<file path="config.mk">
export PLATFORM = asap7
export DESIGN_NAME = tx_frame_drain
export DESIGN_NICKNAME = d
export VERILOG_FILES = /design/src/rtl/tx_frame_drain.sv
export SDC_FILE = /design/constraint.sdc
export NUM_CORES = 1
export LEC_CHECK = 0
export BUFFER_PORTS_ARGS = -buffer_cell BUFx2_ASAP7_75t_R
export CAP_MARGIN = 10
export CORE_UTILIZATION = 50
export CORNER = BC
export DETAILED_ROUTE_END_ITERATION = 8
export PLACE_DENSITY = 0.73
export SYNTH_ARGS = -nofsm -noshare
export SYNTH_HDL_FRONTEND = slang
export SYNTH_SLANG_ARGS = --single-unit
</file>
<file path="constraint.sdc">
# times in ps, capacitances in fF
create_clock -name tx_clk -period 662 [get_ports tx_clk]
set_input_delay 33.1 -clock tx_clk [delete_from_list [all_inputs] [get_ports tx_clk]]
set_output_delay 33.1 -clock tx_clk [all_outputs]
set_load 2 [all_outputs]
</file>
<file path="src/rtl/tx_frame_drain.sv">
// Drains tagged camera words from an FWFT FIFO onto the MAC transmit client.
// Pads short frames, truncates long ones, flags underruns and enforces an IFG.
module tx_frame_drain #(
    parameter int DATA_W       = 8,
    parameter int COUNT_W      = 16,
    parameter int READY_THRESH = 20,
    parameter int MIN_FRAME    = 60,
    parameter int MAX_FRAME    = 1514,
    parameter int IFG_CYCLES   = 12
) (
    input  logic               tx_clk,
    input  logic               reset_b,
    input  logic [DATA_W:0]    fifo_dout,
    input  logic               fifo_empty,
    input  logic [COUNT_W-1:0] fifo_rd_count,
    output logic               fifo_rd_en,
    output logic [DATA_W-1:0]  tx_data,
    output logic               tx_data_valid,
    input  logic               tx_ack,
    output logic               tx_underrun,
    output logic               busy,
    output logic [15:0]        frames_sent,
    output logic               underrun_err,
    output logic               trunc_err
);

    typedef enum logic [2:0] {
        IDLE,
        WAIT_ACK,
        STREAM,
        PAD,
        FLUSH,
        IFG
    } state_t;

    localparam logic [15:0]        MIN_B    = 16'(MIN_FRAME);
    localparam logic [15:0]        MAX_B    = 16'(MAX_FRAME);
    localparam logic [15:0]        IFG_LAST = 16'(IFG_CYCLES - 1);
    localparam logic [COUNT_W-1:0] THRESH   = COUNT_W'(READY_THRESH);

    state_t            state, state_n;
    logic [15:0]       byte_cnt, byte_cnt_n;
    logic [15:0]       ifg_cnt, ifg_cnt_n;
    logic              rd, valid, under, sent_inc, trunc_set;
    logic [DATA_W-1:0] data;

    logic              tag;
    logic [DATA_W-1:0] head;

    assign tag  = fifo_dout[DATA_W];
    assign head = fifo_dout[DATA_W-1:0];

    always_ff @(posedge tx_clk or negedge reset_b) begin
        if (!reset_b) begin
            state        <= IDLE;
            byte_cnt     <= '0;
            ifg_cnt      <= '0;
            frames_sent  <= '0;
            underrun_err <= 1'b0;
            trunc_err    <= 1'b0;
        end else begin
            state    <= state_n;
            byte_cnt <= byte_cnt_n;
            ifg_cnt  <= ifg_cnt_n;
            if (sent_inc)
                frames_sent <= frames_sent + 16'd1;
            if (under)
                underrun_err <= 1'b1;
            if (trunc_set)
                trunc_err <= 1'b1;
        end
    end

    always_comb begin
        state_n    = state;
        byte_cnt_n = byte_cnt;
        ifg_cnt_n  = '0;
        rd         = 1'b0;
        valid      = 1'b0;
        data       = '0;
        under      = 1'b0;
        sent_inc   = 1'b0;
        trunc_set  = 1'b0;
        unique case (state)
            IDLE: begin
                if (!fifo_empty && !tag)
                    rd = 1'b1;
                else if (!fifo_empty && tag && fifo_rd_count > THRESH)
                    state_n = WAIT_ACK;
            end
            WAIT_ACK: begin
                valid = 1'b1;
                data  = head;
                if (tx_ack && !fifo_empty) begin
                    rd         = 1'b1;
                    byte_cnt_n = 16'd1;
                    state_n    = STREAM;
                end
            end
            STREAM: begin
                if (fifo_empty) begin
                    under   = 1'b1;
                    state_n = FLUSH;
                end else if (tag && byte_cnt == MAX_B) begin
                    trunc_set = 1'b1;
                    state_n   = FLUSH;
                end else if (tag) begin
                    valid      = 1'b1;
                    data       = head;
                    rd         = 1'b1;
                    byte_cnt_n = byte_cnt + 16'd1;
                end else if (byte_cnt < MIN_B) begin
                    // delimiter arrived early: its slot becomes the first pad byte
                    valid      = 1'b1;
                    rd         = 1'b1;
                    byte_cnt_n = byte_cnt + 16'd1;
                    state_n    = PAD;
                end else begin
                    rd       = 1'b1;
                    sent_inc = 1'b1;
                    state_n  = IFG;
                end
            end
            PAD: begin
                if (byte_cnt < MIN_B) begin
                    valid      = 1'b1;
                    byte_cnt_n = byte_cnt + 16'd1;
                end else begin
                    sent_inc = 1'b1;
                    state_n  = IFG;
                end
            end
            FLUSH: begin
                if (!fifo_empty) begin
                    rd = 1'b1;
                    if (!tag)
                        state_n = IFG;
                end
            end
            IFG: begin
                byte_cnt_n = '0;
                if (ifg_cnt == IFG_LAST)
                    state_n = IDLE;
                else
                    ifg_cnt_n = ifg_cnt + 16'd1;
            end
            default: state_n = IDLE;
        endcase
    end

    // IDLE may pop delimiters, so the pop is masked while reset is held
    assign fifo_rd_en    = rd && reset_b;
    assign tx_data_valid = valid;
    assign tx_data       = data;
    assign tx_underrun   = under;
    assign busy          = (state != IDLE);

endmodule

</file>
==> results.sh <==
export IMPL_status="finished clean"
export IMPL_fill_cells=499
export IMPL_crit_required_ps=629
export IMPL_ir_drop_uv=2520
export IMPL_worst_setup_path_type="reg -> out"
export IMPL_cts_clk_slew_worst_paths_ps=38
export IMPL_power_density_mw_per_mm2=6890
export IMPL_grt_usage_pct=7.77
export IMPL_clk_latency_ps=45
export IMPL_cts_tree="built"
export IMPL_crit_path_max_fanout=8
export IMPL_die_x_um=11.7
export IMPL_p_clk_share_pct=15.2
export IMPL_grt_overflow_total=0
export IMPL_coreArea_um2=91.3
export IMPL_synth_cell_types=39
export IMPL_syn_area_per_cell_um2=0.141
export IMPL_dp_cells=503
export IMPL_wl_m2_um=340
export IMPL_postRouteAntennaNets=0
export IMPL_total_power_uw=383
export IMPL_critPathLaunchType="flip-flop"
export IMPL_via_per_inst=6.68
export IMPL_rows=35
export IMPL_swShare_pct=43.7
export IMPL_drtPass1Iterations=4
export IMPL_ys_seq_elements=53
export IMPL_synth_area_top_cells="DFFASRHQNx1 (43%), XNOR2x2 (4.8%), INVx1 (4.0%)"
export IMPL_drc=0
export IMPL_syn_area_um2=47.2
export IMPL_hold_viol=0
export IMPL_post_cts_setup_buffer_count=0
export IMPL_cp_end_kind="output port"
export IMPL_ys_seq_area_share_pct=42.5
export IMPL_die_area_um2=137
export IMPL_syn_to_final_growth_pct=17.7
export IMPL_antennaDiodeCount=0
export IMPL_place_gp_congestion=0.539
export IMPL_synth_top_area_cell="DFFASRHQNx1"
export IMPL_io_pins=59
export IMPL_holdCritPathClass="in -> reg"
export IMPL_synthesis_instances=335
export IMPL_drt_iter0_markers=107
export IMPL_seq_power_share_pct=35.3
export IMPL_post_drt_wl_per_cell_um=1.71
export IMPL_cts_sinks=53
export IMPL_final_cells=511
export IMPL_netlist_area_leader_share_pct=42.5
export IMPL_dr_total_vias=3416
export IMPL_cts_htree_levels=2
export IMPL_worstMarginPinSlew_ps=183
export IMPL_internal_power_uw=216
export IMPL_cts_buffers=5
export IMPL_cts_root_buf="BUFx2"
export IMPL_combPwrFrac_pct=49.6
export IMPL_grt_max_degree=55
export IMPL_fp_dieH_um=11.7
export IMPL_fin_crit_sh_pct=46.4
export IMPL_synth_warnings=1
export IMPL_fin_util_pct=60.8
export IMPL_final_setup_tns_ps=0
export IMPL_wirelength_um=874
export IMPL_dp_hpwl_um=657
export IMPL_grt_pass1_vias=3121
export IMPL_io_buffers=58
export IMPL_grt_pass1_wl_um=1420
export IMPL_cts_repair_resized=0
export IMPL_skew_ps=5.26
export IMPL_m4_wirelength_um=106
export IMPL_arrival_ps=274
export IMPL_final_nets=469
export IMPL_p_leak_uw=0.0279
export IMPL_drive_gt1_share_pct=35.4
export IMPL_clockBufferDepth=2
export IMPL_max_freq_mhz=3260
export IMPL_cap_violations=0
export IMPL_finalSetupViolCount=0
export IMPL_rsz0062_at_grt="no"
export IMPL_start_util_pct=51.7
export IMPL_power_switching_uw=167
export IMPL_relSlewSlack_pct=42.8
export IMPL_cts_hold_buffers=0
export IMPL_wl_m3_um=410
export IMPL_finalWorstPathRequiredPeriod_ps=307
export IMPL_slew_violations=0
==> layer usage <==
metal | part of all wire (%) | global-route usage [%] | vias up
M5 | 1.8 | 1.80 | 0
M3 | 47 | 14.7 | 188
M6 | 0 | 0 | 0
M4 | 12 | 3.73 | 17
M2 | 39 | 18.0 | 1896
M7 | 0 | 0 | -
M1 | - | - | 1315
==> cells by family after synthesis <==
kind of cell	share of synthesized area [%]
AOI/OAI and AO/OA	15.3
xor gates and xnor gates	6.48
buffers and inverters	6.36
DFF	42.5
other	0.0926
and+or+nand+nor	29.2
==> Yosys cell counts <==
| cell | number |
|---|---|
| DFFASRHQNx1 | 53 |
| INVx1 | 43 |
| AND2x2 | 21 |
| AND3x1 | 21 |
| NAND2x1 | 19 |
| NOR2x1 | 17 |
| AO21x1 | 16 |
| OA21x2 | 14 |
| XNOR2x2 | 14 |
| OR4x1 | 13 |
| OR3x1 | 12 |
| OR2x2 | 10 |
| OA211x2 | 9 |
| OAI21x1 | 8 |
| OR5x1 | 8 |
| BUFx2 | 7 |
| AND4x1 | 5 |
| AND4x2 | 4 |
| AND5x1 | 4 |
| AO32x1 | 4 |
| XOR2x2 | 4 |
| AO31x2 | 3 |
| BUFx3 | 3 |
| OR3x4 | 3 |
| AOI21x1 | 2 |
| BUFx6f | 2 |
| NOR3x1 | 2 |
| OA31x2 | 2 |
| OR4x2 | 2 |
| AND2x4 | 1 |
| AO221x1 | 1 |
| AO22x1 | 1 |
| AOI22x1 | 1 |
| INVx2 | 1 |
| NAND3x1 | 1 |
| OA22x2 | 1 |
| OR3x2 | 1 |
| TIEHIx1 | 1 |
| XNOR2x1 | 1 |
==> sequential cells by signal (all words and copies together), names as in the netlist <==
| name | count |
|---|---|
| byte_cnt | 16 |
| frames_sent | 16 |
| ifg_cnt | 16 |
| state | 3 |
| trunc_err | 1 |
| underrun_err | 1 |
==> final timing paths <==
check	from	end	slack (ps)	cells past startpoint
worst max-delay path	byte_cnt[0]	tx_data[2]	355	6
min in group asynchronous	reset_b	ifg_cnt[13]	14	1
worst min register to register	trunc_err	trunc_err	38	1
worst max register to register	state[0]	frames_sent[11]	377	6
worst min-delay path	fifo_empty	trunc_err	12	3
max in group asynchronous	reset_b	byte_cnt[11]	605	1
==> power groups by stage <==
stage | sequential, uW | clock [uW] | combinational [uW]
2_1_floorplan | 124 | 0 | 171
3_3_place_gp | 137 | 0 | 189
3_5_place_dp | 137 | 0 | 189
4_1_cts | 135 | 58.9 | 190
5_1_grt | 136 | 61.9 | 198
6_report | 135 | 58.1 | 190
==> cell usage in the layout, fill, tap and decap left out, types with 14 or more instances in the layout <==
cell type / Yosys / final
NAND2x1: 19 / 19
AO21x1: 16 / 16
DFFASRHQNx1: 53 / 53
INVx1: 43 / 43
NOR2x1: 17 / 17
OA21x2: 14 / 14
TIEHIx1: 1 / 53
AND3x1: 21 / 21
BUFx2: 7 / 63
XNOR2x2: 14 / 14
AND2x2: 21 / 21
==> layout make-up <==
cell class | count | area (um2) | share of cell area [%]
Inverter | 44 | 1.94 | 3.49
Tap cell | 70 | 2.04 | 3.67
Tie cell | 53 | 2.32 | 4.17
Clock buffer | 5 | 0.365 | 0.656
Sequential cell | 53 | 20.1 | 36.1
Clock inverter | 3 | 0.510 | 0.918
Timing Repair Buffer | 58 | 4.23 | 7.61
Multi-Input combinational cell | 225 | 24.1 | 43.3
==> worst max-delay path, cell delays in order, from the launching register on <==
cell	delay, ps
DFFASRHQNx1	64
INVx1	20
OR4x2	34
OR3x2	33
AO32x1	39
AND2x2	21
BUFx2	15
==> metrics by stage <==
step | hold WS [ps] | instance area [um2] | worst slack [ps]
floorplan | 16.2 | 49.5 | 419
global placement | 37.3 | 54.7 | 391
detailed placement | 37.4 | 54.7 | 388
CTS | 10.6 | 55.6 | 356
global route | 10.2 | 55.6 | 346
finish | 12.2 | 55.6 | 355
Note: power is estimated with default switching activity, not from simulation.
